--- src/rtl/priority_arbiter_if.sv ---
// Request/grant bundle shared by the priority arbiter and its requesters.
// The master side drives requests and the slave (arbiter) side returns registered grants.
interface priority_arbiter_if #(
    parameter int unsigned N     = 8,
    parameter int unsigned IDX_W = $clog2(N)
);

    logic [N-1:0]     req;
    logic             rr_mode;
    logic [N-1:0]     gnt;
    logic [IDX_W-1:0] gnt_idx;
    logic             gnt_valid;
    logic             timeout_pulse;

    modport master (
        output req,
        output rr_mode,
        input  gnt,
        input  gnt_idx,
        input  gnt_valid,
        input  timeout_pulse
    );

    modport slave (
        input  req,
        input  rr_mode,
        output gnt,
        output gnt_idx,
        output gnt_valid,
        output timeout_pulse
    );

endinterface

--- src/rtl/priority_arbiter.sv ---
// Fixed-priority / round-robin arbiter with a per-winner hold timeout.
// Grants are registered; one dead cycle always separates consecutive grants.
module priority_arbiter #(
    parameter int unsigned N        = 8,
    parameter int unsigned MAX_HOLD = 16,
    parameter int unsigned IDX_W    = $clog2(N)
) (
    input  logic              clk,
    input  logic              rst_n,
    priority_arbiter_if.slave bus
);

    localparam int unsigned     CntW     = (MAX_HOLD > 1) ? $clog2(MAX_HOLD) : 1;
    localparam logic [CntW-1:0] HoldLast = CntW'(MAX_HOLD - 1);
    localparam logic [IDX_W-1:0] LastIdx = IDX_W'(N - 1);

    typedef enum logic [0:0] {
        StIdle,
        StBusy
    } state_e;

    state_e           state_q, state_d;
    logic [N-1:0]     gnt_q, gnt_d;
    logic [IDX_W-1:0] idx_q, idx_d;
    logic             valid_q, valid_d;
    logic             to_q, to_d;
    logic [CntW-1:0]  cnt_q, cnt_d;
    logic [IDX_W-1:0] ptr_q, ptr_d;

    logic [IDX_W-1:0] fix_idx;
    logic [IDX_W-1:0] low_idx;
    logic             low_hit;
    logic [IDX_W-1:0] win_idx;
    logic             hold_expired;

    // Fixed priority: highest asserted index; low_* is the same search limited to idx <= ptr.
    // Descending from ptr with wrap is "best at or below ptr, else best overall".
    always_comb begin
        fix_idx = '0;
        low_idx = '0;
        low_hit = 1'b0;
        for (int unsigned i = 0; i < N; i++) begin
            if (bus.req[i]) begin
                fix_idx = IDX_W'(i);
                if (IDX_W'(i) <= ptr_q) begin
                    low_idx = IDX_W'(i);
                    low_hit = 1'b1;
                end
            end
        end
    end

    always_comb begin
        win_idx = fix_idx;
        if (bus.rr_mode && low_hit) begin
            win_idx = low_idx;
        end
    end

    assign hold_expired = (MAX_HOLD != 0) && (cnt_q == HoldLast);

    always_comb begin
        state_d = state_q;
        gnt_d   = gnt_q;
        idx_d   = idx_q;
        valid_d = valid_q;
        to_d    = 1'b0;
        cnt_d   = cnt_q;
        ptr_d   = ptr_q;
        unique case (state_q)
            StIdle: begin
                if (|bus.req) begin
                    state_d = StBusy;
                    gnt_d   = N'(1) << win_idx;
                    idx_d   = win_idx;
                    valid_d = 1'b1;
                    cnt_d   = '0;
                end
            end
            StBusy: begin
                // A release wins over a coincident timeout, so no pulse in that case.
                if (!bus.req[idx_q] || hold_expired) begin
                    state_d = StIdle;
                    gnt_d   = '0;
                    idx_d   = '0;
                    valid_d = 1'b0;
                    cnt_d   = '0;
                    to_d    = bus.req[idx_q];
                    ptr_d   = (idx_q == '0) ? LastIdx : idx_q - IDX_W'(1);
                end else if (MAX_HOLD != 0) begin
                    cnt_d = cnt_q + CntW'(1);
                end
            end
            default: begin
                state_d = StIdle;
            end
        endcase
    end

    always_ff @(posedge clk or negedge rst_n) begin
        if (!rst_n) begin
            state_q <= StIdle;
            gnt_q   <= '0;
            idx_q   <= '0;
            valid_q <= 1'b0;
            to_q    <= 1'b0;
            cnt_q   <= '0;
            ptr_q   <= LastIdx;
        end else begin
            state_q <= state_d;
            gnt_q   <= gnt_d;
            idx_q   <= idx_d;
            valid_q <= valid_d;
            to_q    <= to_d;
            cnt_q   <= cnt_d;
            ptr_q   <= ptr_d;
        end
    end

    assign bus.gnt           = gnt_q;
    assign bus.gnt_idx       = idx_q;
    assign bus.gnt_valid     = valid_q;
    assign bus.timeout_pulse = to_q;

`ifndef SYNTHESIS
    always_ff @(posedge clk) begin
        if (rst_n) begin
            assert ($onehot0(gnt_q));
            assert (valid_q == (|gnt_q));
        end
    end
`endif

endmodule

--- src/flat_wrapper.sv ---
// flat-port wrapper written by rule: the top's interface ports become plain ports
module priority_arbiter_flat 
#(
    parameter int unsigned N        = 8,
    parameter int unsigned MAX_HOLD = 16,
    parameter int unsigned IDX_W    = $clog2(N)
)
  (clk, rst_n, bus_req, bus_rr_mode, bus_gnt, bus_gnt_idx, bus_gnt_valid, bus_timeout_pulse);
  priority_arbiter_if #(.N(N), .IDX_W(IDX_W)) bus_i ();
  input  logic clk;
  input  logic rst_n;
  input wire logic [$bits(bus_i.req)-1:0] bus_req;
  input wire logic [$bits(bus_i.rr_mode)-1:0] bus_rr_mode;
  output wire logic [$bits(bus_i.gnt)-1:0] bus_gnt;
  output wire logic [$bits(bus_i.gnt_idx)-1:0] bus_gnt_idx;
  output wire logic [$bits(bus_i.gnt_valid)-1:0] bus_gnt_valid;
  output wire logic [$bits(bus_i.timeout_pulse)-1:0] bus_timeout_pulse;
  assign bus_i.req = bus_req;
  assign bus_i.rr_mode = bus_rr_mode;
  assign bus_gnt = bus_i.gnt;
  assign bus_gnt_idx = bus_i.gnt_idx;
  assign bus_gnt_valid = bus_i.gnt_valid;
  assign bus_timeout_pulse = bus_i.timeout_pulse;
  priority_arbiter #(.N(N), .MAX_HOLD(MAX_HOLD), .IDX_W(IDX_W)) u_core (.clk(clk), .rst_n(rst_n), .bus(bus_i));
endmodule
--- config.mk ---
export PLATFORM = asap7
export DESIGN_NAME = priority_arbiter_flat
export DESIGN_NICKNAME = d
export VERILOG_FILES = /design/src/rtl/priority_arbiter_if.sv /design/src/rtl/priority_arbiter.sv /design/src/flat_wrapper.sv
export SDC_FILE = /design/constraint.sdc
export NUM_CORES = 1
export LEC_CHECK = 0
export BUFFER_PORTS_ARGS = -buffer_cell BUFx2_ASAP7_75t_R
export CAP_MARGIN = 20
export CORE_MARGIN = 1
export CORE_UTILIZATION = 45
export CORNER = BC
export CTS_BUF_LIST = BUFx4_ASAP7_75t_R BUFx8_ASAP7_75t_R
export CTS_CLUSTER_DIAMETER = 20
export DETAILED_ROUTE_END_ITERATION = 8
export PLACE_DENSITY = 0.79
export REMOVE_ABC_BUFFERS = 1
export SKIP_CTS_REPAIR_TIMING = 1
export SLEW_MARGIN = 40
export SYNTH_ARGS = -nofsm -noshare
export SYNTH_HDL_FRONTEND = slang
export SYNTH_SLANG_ARGS = --single-unit
--- constraint.sdc ---
# times in ps, capacitances in fF
create_clock -name clk -period 590 [get_ports clk]
set_clock_uncertainty 10 [all_clocks]
set_input_delay 59 -clock clk [delete_from_list [all_inputs] [get_ports clk]]
set_output_delay 59 -clock clk [all_outputs]
set_load 10 [all_outputs]
==> flow_metrics.py, run 1 <==
metrics = {
    "route": {
        "avgRoutedWirePerCell_um": 1.38,
        "vias_per_cell": 5.84,
        "vias": 1413,
        "dr.first_iter.drc_count": 32,
        "ant_nets": 0,
        "wl_um": 335,
        "drc": 0,
        "first_pass_iters": 5,
    },
    "worst_setup_path": {
        "cp_top_family": "simple AND/OR/NAND/NOR gates",
        "cp.required_ps": 605,
        "startpoint_type": "flop",
        "worstPathArrival_ps": 256,
        "cp_num_buf_inv": 0,
        "critPathMaxStageDelay_ps": 76,
        "reg2reg_to": "u_core.bus.gnt[5]",
        "reg2reg_depth": 7,
        "crit_path_top_delay_cell": "DFFASRHQNx1",
        "path_cells": "NAND2x1, OA211x2, OR3x2, NAND2x2, NAND3x2, AND2x4, OAI22x1",
        "r2r_slack_ps": 349,
        "crit_type": "flop to flop",
        "reg2reg_from": "u_core.bus.gnt_idx[1]",
        "cp-end-kind": "flop",
        "cp_max_fo": 13,
    },
    "cts": {
        "clock-root-buffer": "BUFx4",
        "clock_sinks": 21,
        "clkTransAtPathRegs_ps": 17,
        "clockBufferDepth": 2,
        "clk_latency_ps": 39,
        "tritoncts": "built",
        "h-tree-depth": 1,
        "numCtsBuffers": 3,
    },
    "yosys": {
        "synthesis.area_sq_um": 20.5,
        "synth.top_cell.area_share_pct": 38.9,
        "netlist_instances": 151,
        "avgSynthCellArea_sq_um": 0.136,
        "ys_ff_latch": 21,
        "yosysWarnings": 1,
        "yosysSeqAreaShare_pct": 38.9,
        "synth_largest_area_cell": "DFFASRHQNx1",
        "ys_types": 30,
        "ys_top_cells_by_area": "DFFASRHQNx1 (39%), OAI22x1 (7.8%), NAND2x1 (6.8%)",
    },
    "die": {
        "num_io_pins": 24,
        "die_area_sq_um": 76.5,
        "die_x_um": 8.75,
        "rows": 24,
        "core_sq_um": 43.4,
        "initial_core_util_pct": 47.2,
        "fp.dieH_um": 8.75,
    },
    "sta": {
        "fin_crit_ps": 241,
        "drv_slew": 0,
        "fin_crit_sh_pct": 40.8,
        "fmax_mhz": 4150,
        "rsz0062_at_grt": "false",
        "setup_violations": 0,
        "tightestPinTransition_ps": 81.6,
        "hold_viol_final": 0,
        "relSlewSlack_pct": 74.5,
        "tns_ps": 0,
    },
    "outcome": {
        "status": "finished, final reports clean",
    },
    "cells_and_area": {
        "drive_above_1_share_pct": 28.9,
        "diodes": 0,
        "fin_nets": 206,
        "syn_to_final_growth_pct": 18.4,
        "n_fill_cell": 241,
    },
    "pwr": {
        "power.density_nw_per_um2": 13900,
        "irDropWorstVdd_v": 0.00265,
        "total_power_mw": 0.337,
        "p_leak_nw": 11.0,
    },
    "placed_design": {
        "routabilityCongestion": 0.496,
        "place_hpwl_um": 277,
        "numPortBuffers": 23,
    },
    "global_routing": {
        "overflow": 0,
        "grt_pass1_wl_um": 581,
        "grt_pass1_vias": 1353,
        "grt_max_degree": 22,
        "track_usage_pct": 5.85,
    },
    "flow_run": {
        "max-cap-violations": 0,
    },
    "hold_path": {
        "hold_path.class": "input pin to asynchronous set/reset pin",
    },
}
[state kept, by name (all words and copies together), names as in the netlist]
register / count
u_core.ptr_q: 3
u_core.bus.timeout_pulse: 1
u_core.bus.gnt_valid: 1
u_core.bus.gnt_idx: 3
u_core.state_q: 1
u_core.bus.gnt: 8
u_core.cnt_q: 4
[kinds of logic after synthesis]
kind of cell	synth area share, %
xor gates and xnor gates	2.35
DFF	38.9
AOI/OAI and AO/OA	27.6
other	0.214
buffers and inverters	8.75
and+or+nand+nor	22.2
[Yosys cell counts]
master	count
INVx1	26
DFFASRHQNx1	21
NAND2x1	16
OAI22x1	11
AO21x1	9
OA21x2	8
OR3x1	8
OAI21x1	6
AND2x2	5
NOR2x1	5
AO22x1	4
OA211x2	4
OR2x2	4
AOI21x1	3
XNOR2x2	3
AND3x1	2
BUFx3	2
OR4x1	2
AND2x4	1
AO221x1	1
AO32x1	1
AOI22x1	1
BUFx12f	1
BUFx6f	1
INVx3	1
NAND2x2	1
NAND3x1	1
NAND3x2	1
OR3x2	1
TIEHIx1	1
[cell type report]
cell class | instances | area (sq um) | area share, %
well taps | 48 | 1.40 | 5.77
repair buffers | 23 | 1.68 | 6.91
multi-input cells | 98 | 10.7 | 44.1
inverters | 27 | 1.21 | 4.99
tie cells | 21 | 0.919 | 3.79
flip-flops and latches | 21 | 7.96 | 32.8
clock buffers | 4 | 0.408 | 1.68
[stage by stage]
| step | std cells | hold WS [ps] | area (sq um) | util, % | setup WS, ps |
|---|---|---|---|---|---|
| after floorplan | 167 | 23.2 | 20.8 | - | 359 |
| after global placement | 238 | 28.4 | 23.9 | 55.0 | 353 |
| after detailed placement | 238 | 28.5 | 23.9 | 55.0 | 354 |
| after CTS | 242 | 18.6 | 24.3 | 55.9 | 351 |
| after global routing | 242 | 17.8 | 24.3 | 55.9 | 342 |
| final | 242 | 18.1 | 24.3 | 55.9 | 349 |
[worst reg2reg max path: cells and delay by family, from the launching register on]
kind	cells	stage delay, ps
and+or+nand+nor	5	99
DFF	1	76
AOI/OAI and AO/OA	2	42
[routing by layer]
metal  wire length (um)  part of all wire, %  vias up  GRT usage (%)
M1                    -                    -      573              -
M2                  118                   35      750           11.7
M3                  170                   51       73           12.6
M4                   31                  9.3       17           1.88
M5                   14                  4.2        0           2.30
M6                    0                    0        0              0
M7                    0                    0        -              0
[cell usage in the layout, fill, tap and decap left out, drive strengths merged, types with 4 or more instances in the layout]
cell,count
AO21,9
NAND2,17
OR3,9
OA21,8
OA211,4
DFFASRHQN,21
NOR2,5
OAI22,11
INV,27
OR2,4
BUF,27
AND2,6
TIEHI,21
AO22,4
OAI21,6
[report_power, final]
group	internal, mW	switching [mW]
clock network	0.0162	0.0158
registers	0.0711	0.0278
logic	0.0801	0.126
total	0.167	0.170
[how the worst max path moves through the flow]
stage / start / end / slack (ps) / depth (start not counted)
final: u_core.bus.gnt_idx[1] / u_core.bus.gnt[5] / 349 / 7
after CTS: u_core.bus.gnt_idx[1] / u_core.bus.gnt[5] / 351 / 7
after global routing: u_core.bus.gnt_idx[1] / u_core.bus.gnt[4] / 342 / 7
after global placement: u_core.bus.gnt_idx[1] / u_core.bus.gnt_idx[0] / 353 / 7
after floorplan: u_core.bus.gnt_idx[0] / u_core.cnt_q[3] / 359 / 7
after detailed placement: bus_req[5] / u_core.bus.gnt[3] / 354 / 8
(Power assumes the default switching activity.)
==> run 2, diff against run 1 <==
--- a/config.mk
+++ b/config.mk
@@ -13,7 +13,7 @@
 export CTS_BUF_LIST = BUFx4_ASAP7_75t_R BUFx8_ASAP7_75t_R
 export CTS_CLUSTER_DIAMETER = 20
 export DETAILED_ROUTE_END_ITERATION = 8
-export PLACE_DENSITY = 0.79
+export PLACE_DENSITY = 0.81
 export REMOVE_ABC_BUFFERS = 1
 export SKIP_CTS_REPAIR_TIMING = 1
 export SLEW_MARGIN = 40
==> constraint.sdc (replaced) <==
# times in ps, capacitances in fF
create_clock -name clk -period 220 [get_ports clk]
set_clock_uncertainty 10 [all_clocks]
set_input_delay 22 -clock clk [delete_from_list [all_inputs] [get_ports clk]]
set_output_delay 22 -clock clk [all_outputs]
set_load 10 [all_outputs]
==> run 2 against run 1 <==
- via count increased by 7.0%
- clock-buffer cell count decreased by 1
- utilization increased by 4.2 points
- largest cell class unchanged
==> flow_metrics.py, run 2 (synthesized netlist as in run 1, its figures left out) <==
metrics = {
    "die": {
        "initial_core_util_pct": 47.2,
        "fp.dieH_um": 8.75,
        "die_x_um": 8.75,
        "num_io_pins": 24,
        "core_sq_um": 43.4,
        "rows": 24,
        "die_area_sq_um": 76.5,
    },
    "cells_and_area": {
        "drive_above_1_share_pct": 36.4,
        "syn_to_final_growth_pct": 27.3,
        "diodes": 0,
        "n_fill_cell": 247,
        "fin_nets": 226,
        "mostFrequentLayoutCells": "BUFx2 (27), INVx1 (26), DFFASRHQNx1 (21), TIEHIx1 (21), NAND2x1 (16)",
        "layout_commonest_cell": "BUFx2",
        "final_area_sq_um": 26.1,
        "largest_reg_flops": 8,
    },
    "pwr": {
        "irDropWorstVdd_v": 0.00721,
        "internal-power_mw": 0.514,
        "p_seq_share_pct": 24.5,
        "p_comb_share_pct": 67.5,
        "power.density_nw_per_um2": 38100,
        "p_switching_mw": 0.480,
        "pwr-share-clk_pct": 8.0,
        "switching_share_pct": 48.3,
        "p_leak_nw": 12.8,
    },
    "worst_setup_path": {
        "startpoint_type": "flop",
        "cp_max_fo": 11,
        "crit_type": "flop to flop",
        "worstPathArrival_ps": 233,
        "crit_start": "u_core.bus.gnt_idx[1]",
        "cp.required_ps": 238,
        "reg2reg_from": "u_core.bus.gnt_idx[1]",
        "cp-end-kind": "flop",
    },
    "placed_design": {
        "routabilityCongestion": 0.493,
        "numPortBuffers": 23,
        "place_hpwl_um": 292,
        "placedInstanceArea_sq_um": 25.0,
        "dp_slack_ps": 4.54,
    },
    "cts": {
        "clockBufferDepth": 2,
        "clkTransAtPathRegs_ps": 17,
        "h-tree-depth": 1,
        "clock-root-buffer": "BUFx4",
        "tritoncts": "built",
        "clk_latency_ps": 39,
        "numCtsBuffers": 3,
        "clock_sinks": 21,
    },
    "route": {
        "avgRoutedWirePerCell_um": 1.42,
        "first_pass_iters": 3,
        "wl_um": 372,
        "vias_per_cell": 5.77,
        "ant_nets": 0,
        "vias": 1512,
        "dr.first_iter.drc_count": 30,
        "drc": 0,
    },
    "flow_run": {
        "max-cap-violations": 0,
    },
    "sta": {
        "relSlewSlack_pct": 82.2,
        "hold_viol_final": 0,
        "drv_slew": 0,
        "fmax_mhz": 4640,
        "setup_violations": 0,
        "fin_crit_sh_pct": 98.0,
        "fin_crit_ps": 216,
        "setup_slack_ps": 4.38,
        "tightestPinTransition_ps": 56.8,
    },
    "global_routing": {
        "grt_pass1_vias": 1452,
        "overflow": 0,
        "grt_pass1_wl_um": 603,
        "grt_max_degree": 22,
        "track_usage_pct": 5.96,
    },
    "outcome": {
        "status": "finished, final reports clean",
    },
    "hold_path": {
        "hold_path.class": "input pin to asynchronous set/reset pin",
    },
}
==> run 2: final timing paths <==
kind,slack (ps),depth (start not counted),to
worst max register to register,4,8,u_core.ptr_q[0]
max in group asynchronous,153,5,u_core.state_q
min in group clk,11,5,u_core.bus.gnt_idx[0]
worst min register to register,29,1,u_core.bus.gnt[6]
worst max-delay path,4,8,u_core.ptr_q[0]
worst min-delay path,2,4,u_core.ptr_q[1]
==> run 2: area by class of cell <==
class                      instances  area, sq um  area share (%)
sequential                        21         7.96            30.5
timing repair buffer              42         3.34            12.8
inverter                          27         1.21            4.64
clock buffer                       3        0.306            1.17
clock inverter                     1       0.0583           0.224
multi-input combinational         99         10.9            41.8
tie                               21        0.919            3.52
tap                               48         1.40            5.37
==> run 2: metal layers <==
layer  vias to the layer above  global-route usage, %  wire length (um)
M3                          75                   12.6               189
M5                           0                   2.19                13
M4                          16                   1.72                33
M6                           0                      0                 0
M2                         807                   12.3               136
M7                           -                      0                 0
M1                         614                      -                 -
==> run 2: metrics by stage <==
stage	util, %	power, mW	instances	hold WS (ps)	setup TNS, ps
finish	60.1	0.994	262	1.56	0
global placement	57.5	0.880	250	23.4	0
detailed placement	57.5	0.884	250	23.5	0
global route	60.1	1.03	262	2.26	-0.0976
CTS	58.4	0.964	254	-19.0	0
floorplan	-	0.744	167	-13.8	-145
==> run 2: power by group through the flow <==
stage	combinational, mW	sequential, mW	clock, mW
global route	0.694	0.247	0.0856
detailed placement	0.636	0.248	0
global placement	0.634	0.246	0
CTS	0.638	0.244	0.0821
floorplan	0.485	0.259	0
finish	0.671	0.243	0.0798
==> run 2: critical path, stage by stage, from the launching register on <==
cell,delay [ps]
DFFASRHQNx1,44
BUFx6f,18
NAND2x1,7
OA211x2,27
OR3x1,25
NAND2x2,17
AOI21x1,23
NAND2x1,13
OA21x2,17
==> run 3, diff against run 2 <==
--- a/config.mk
+++ b/config.mk
@@ -14,7 +14,6 @@
 export CTS_CLUSTER_DIAMETER = 20
 export DETAILED_ROUTE_END_ITERATION = 8
 export PLACE_DENSITY = 0.81
-export REMOVE_ABC_BUFFERS = 1
 export SKIP_CTS_REPAIR_TIMING = 1
 export SLEW_MARGIN = 40
 export SYNTH_ARGS = -nofsm -noshare
==> run 3 against run 2 <==
- sequential share of layout area up 0.75 points
- cell area shrank 2.4%
- critical path depth is the same
- cell count fell by 2.7%
- largest cell class unchanged
- sequential power barely moved
==> flow_metrics.py, run 3 (synthesized netlist as in run 1, its figures left out) <==
metrics = {
    "outcome": {
        "status": "finished, final reports clean",
    },
    "cts": {
        "numCtsBuffers": 3,
        "clk_latency_ps": 39,
        "clock_sinks": 21,
        "clkTransAtPathRegs_ps": 17,
        "h-tree-depth": 1,
        "tritoncts": "built",
        "clockBufferDepth": 2,
        "clock-root-buffer": "BUFx4",
    },
    "sta": {
        "fin_crit_sh_pct": 97.3,
        "whs_ps": 1.91,
        "fin_crit_ps": 214,
        "rsz0062_at_grt": "false",
        "fmax_mhz": 4670,
        "drv_slew": 0,
        "relSlewSlack_pct": 81.4,
        "setup_violations": 0,
        "tightestPinTransition_ps": 59.5,
        "hold_viol_final": 0,
    },
    "worst_setup_path": {
        "cp-end-kind": "flop",
        "reg2reg_from": "u_core.bus.gnt_idx[1]",
        "crit_path_top_delay_cell": "DFFASRHQNx1",
        "worstPathArrival_ps": 229,
        "cp.required_ps": 235,
        "crit_type": "flop to flop",
        "cp_max_fo": 13,
        "path_cells": "BUFx6f, NAND2x1, OA211x2, OR3x1, NAND2x2, NAND3x2, AND2x6, OAI22x1",
        "reg2reg_depth": 8,
        "crit_start": "u_core.bus.gnt_idx[1]",
        "startpoint_type": "flop",
        "critPathMaxStageDelay_ps": 43,
    },
    "cells_and_area": {
        "fin_nets": 219,
        "diodes": 0,
        "multiInputGateArea_sq_um": 10.7,
        "largest_reg_flops": 8,
        "final_area_sq_um": 25.5,
        "n_fill_cell": 243,
        "drive_above_1_share_pct": 34.3,
        "layout_commonest_cell": "BUFx2",
        "seq_area_sq_um": 7.96,
        "mostFrequentLayoutCells": "BUFx2 (27), INVx1 (26), DFFASRHQNx1 (21), TIEHIx1 (21), NAND2x1 (16)",
        "layout.cells.non_filler": 255,
        "syn_to_final_growth_pct": 24.3,
        "final_util_pct": 58.7,
    },
    "pwr": {
        "p_comb_share_pct": 65.6,
        "power.density_nw_per_um2": 37700,
        "irDropWorstVdd_v": 0.00639,
        "p_seq_share_pct": 25.3,
        "p_leak_nw": 12.1,
        "pwr-share-clk_pct": 9.1,
        "p_switching_mw": 0.467,
        "internal-power_mw": 0.492,
        "total_power_mw": 0.959,
        "switching_share_pct": 48.7,
    },
    "placed_design": {
        "placedInstanceArea_sq_um": 24.5,
        "numPortBuffers": 23,
        "dp_cells": 245,
        "routabilityCongestion": 0.497,
        "place_hpwl_um": 278,
    },
    "die": {
        "die_area_sq_um": 76.5,
        "rows": 24,
        "core_sq_um": 43.4,
        "num_io_pins": 24,
        "initial_core_util_pct": 47.2,
        "die_x_um": 8.75,
        "fp.dieH_um": 8.75,
    },
    "global_routing": {
        "overflow": 0,
        "track_usage_pct": 5.72,
        "grt_pass1_vias": 1345,
        "grt_pass1_wl_um": 573,
        "grt_max_degree": 22,
    },
    "flow_run": {
        "max-cap-violations": 0,
    },
    "route": {
        "wl_m3_um": 171,
        "dr_wl_m4_um": 35,
        "drc": 0,
        "dr.first_iter.drc_count": 39,
        "wl_um": 347,
        "first_pass_iters": 4,
        "wl_m2_um": 126,
        "ant_nets": 0,
        "vias": 1482,
        "vias_per_cell": 5.81,
        "avgRoutedWirePerCell_um": 1.36,
    },
    "hold_path": {
        "hold_path.class": "input pin to asynchronous set/reset pin",
    },
}
run 3: cell types whose count changed in the layout (fill, tap and decap cells not counted):
| cell | previous run | this run |
|---|---|---|
| AND2x4 | 1 | 0 |
| BUFx3 | 14 | 8 |
| BUFx4 | 3 | 4 |
| INVx2 | 1 | 0 |
run 3: final timing paths:
path	endpoint	slack (ps)
setup reg to reg	u_core.bus.gnt[5]	6
max in group asynchronous	u_core.cnt_q[1]	151
setup / recovery	u_core.bus.gnt[5]	6
hold reg to reg	u_core.bus.gnt[0]	28
hold / removal	u_core.ptr_q[1]	2
min in group clk	u_core.bus.gnt_idx[2]	12
run 3: layout make-up:
cell class	count	area share [%]
flip-flops and latches	21	31.3
repair buffers	36	11.1
well taps	48	5.50
tie cells	21	3.61
clock buffers	4	1.60
inverters	27	4.75
multi-input cells	98	42.2
run 3: metal layers:
metal | part of all wire, % | up-vias | GRT usage [%]
M4 | 10 | 13 | 2.04
M7 | 0 | - | 0
M3 | 49 | 70 | 11.2
M6 | 0 | 0 | 0
M1 | - | 599 | -
M5 | 4.0 | 0 | 2.30
M2 | 36 | 800 | 12.4
run 3: stage by stage:
stage | TNS (ps) | setup WS (ps)
2_1_floorplan | -154 | -15.6
3_3_place_gp | 0 | 6.79
3_5_place_dp | 0 | 5.88
4_1_cts | 0 | 3.71
5_1_grt | 0 | 0.430
6_report | 0 | 5.92
run 3: power groups by stage:
stage	clock network [mW]	logic, mW	registers, mW
after floorplan	0	0.552	0.237
after global placement	0	0.610	0.246
after detailed placement	0	0.613	0.247
after CTS	0.0875	0.615	0.243
after global routing	0.0912	0.654	0.246
final	0.0874	0.629	0.242
run 3: critical path: cells and delay by family, from the launching register on:
kind            cells  cell delay [ps]
simple gates        5               86
flops               1               43
buf+inv             1               18
compound gates      2               39
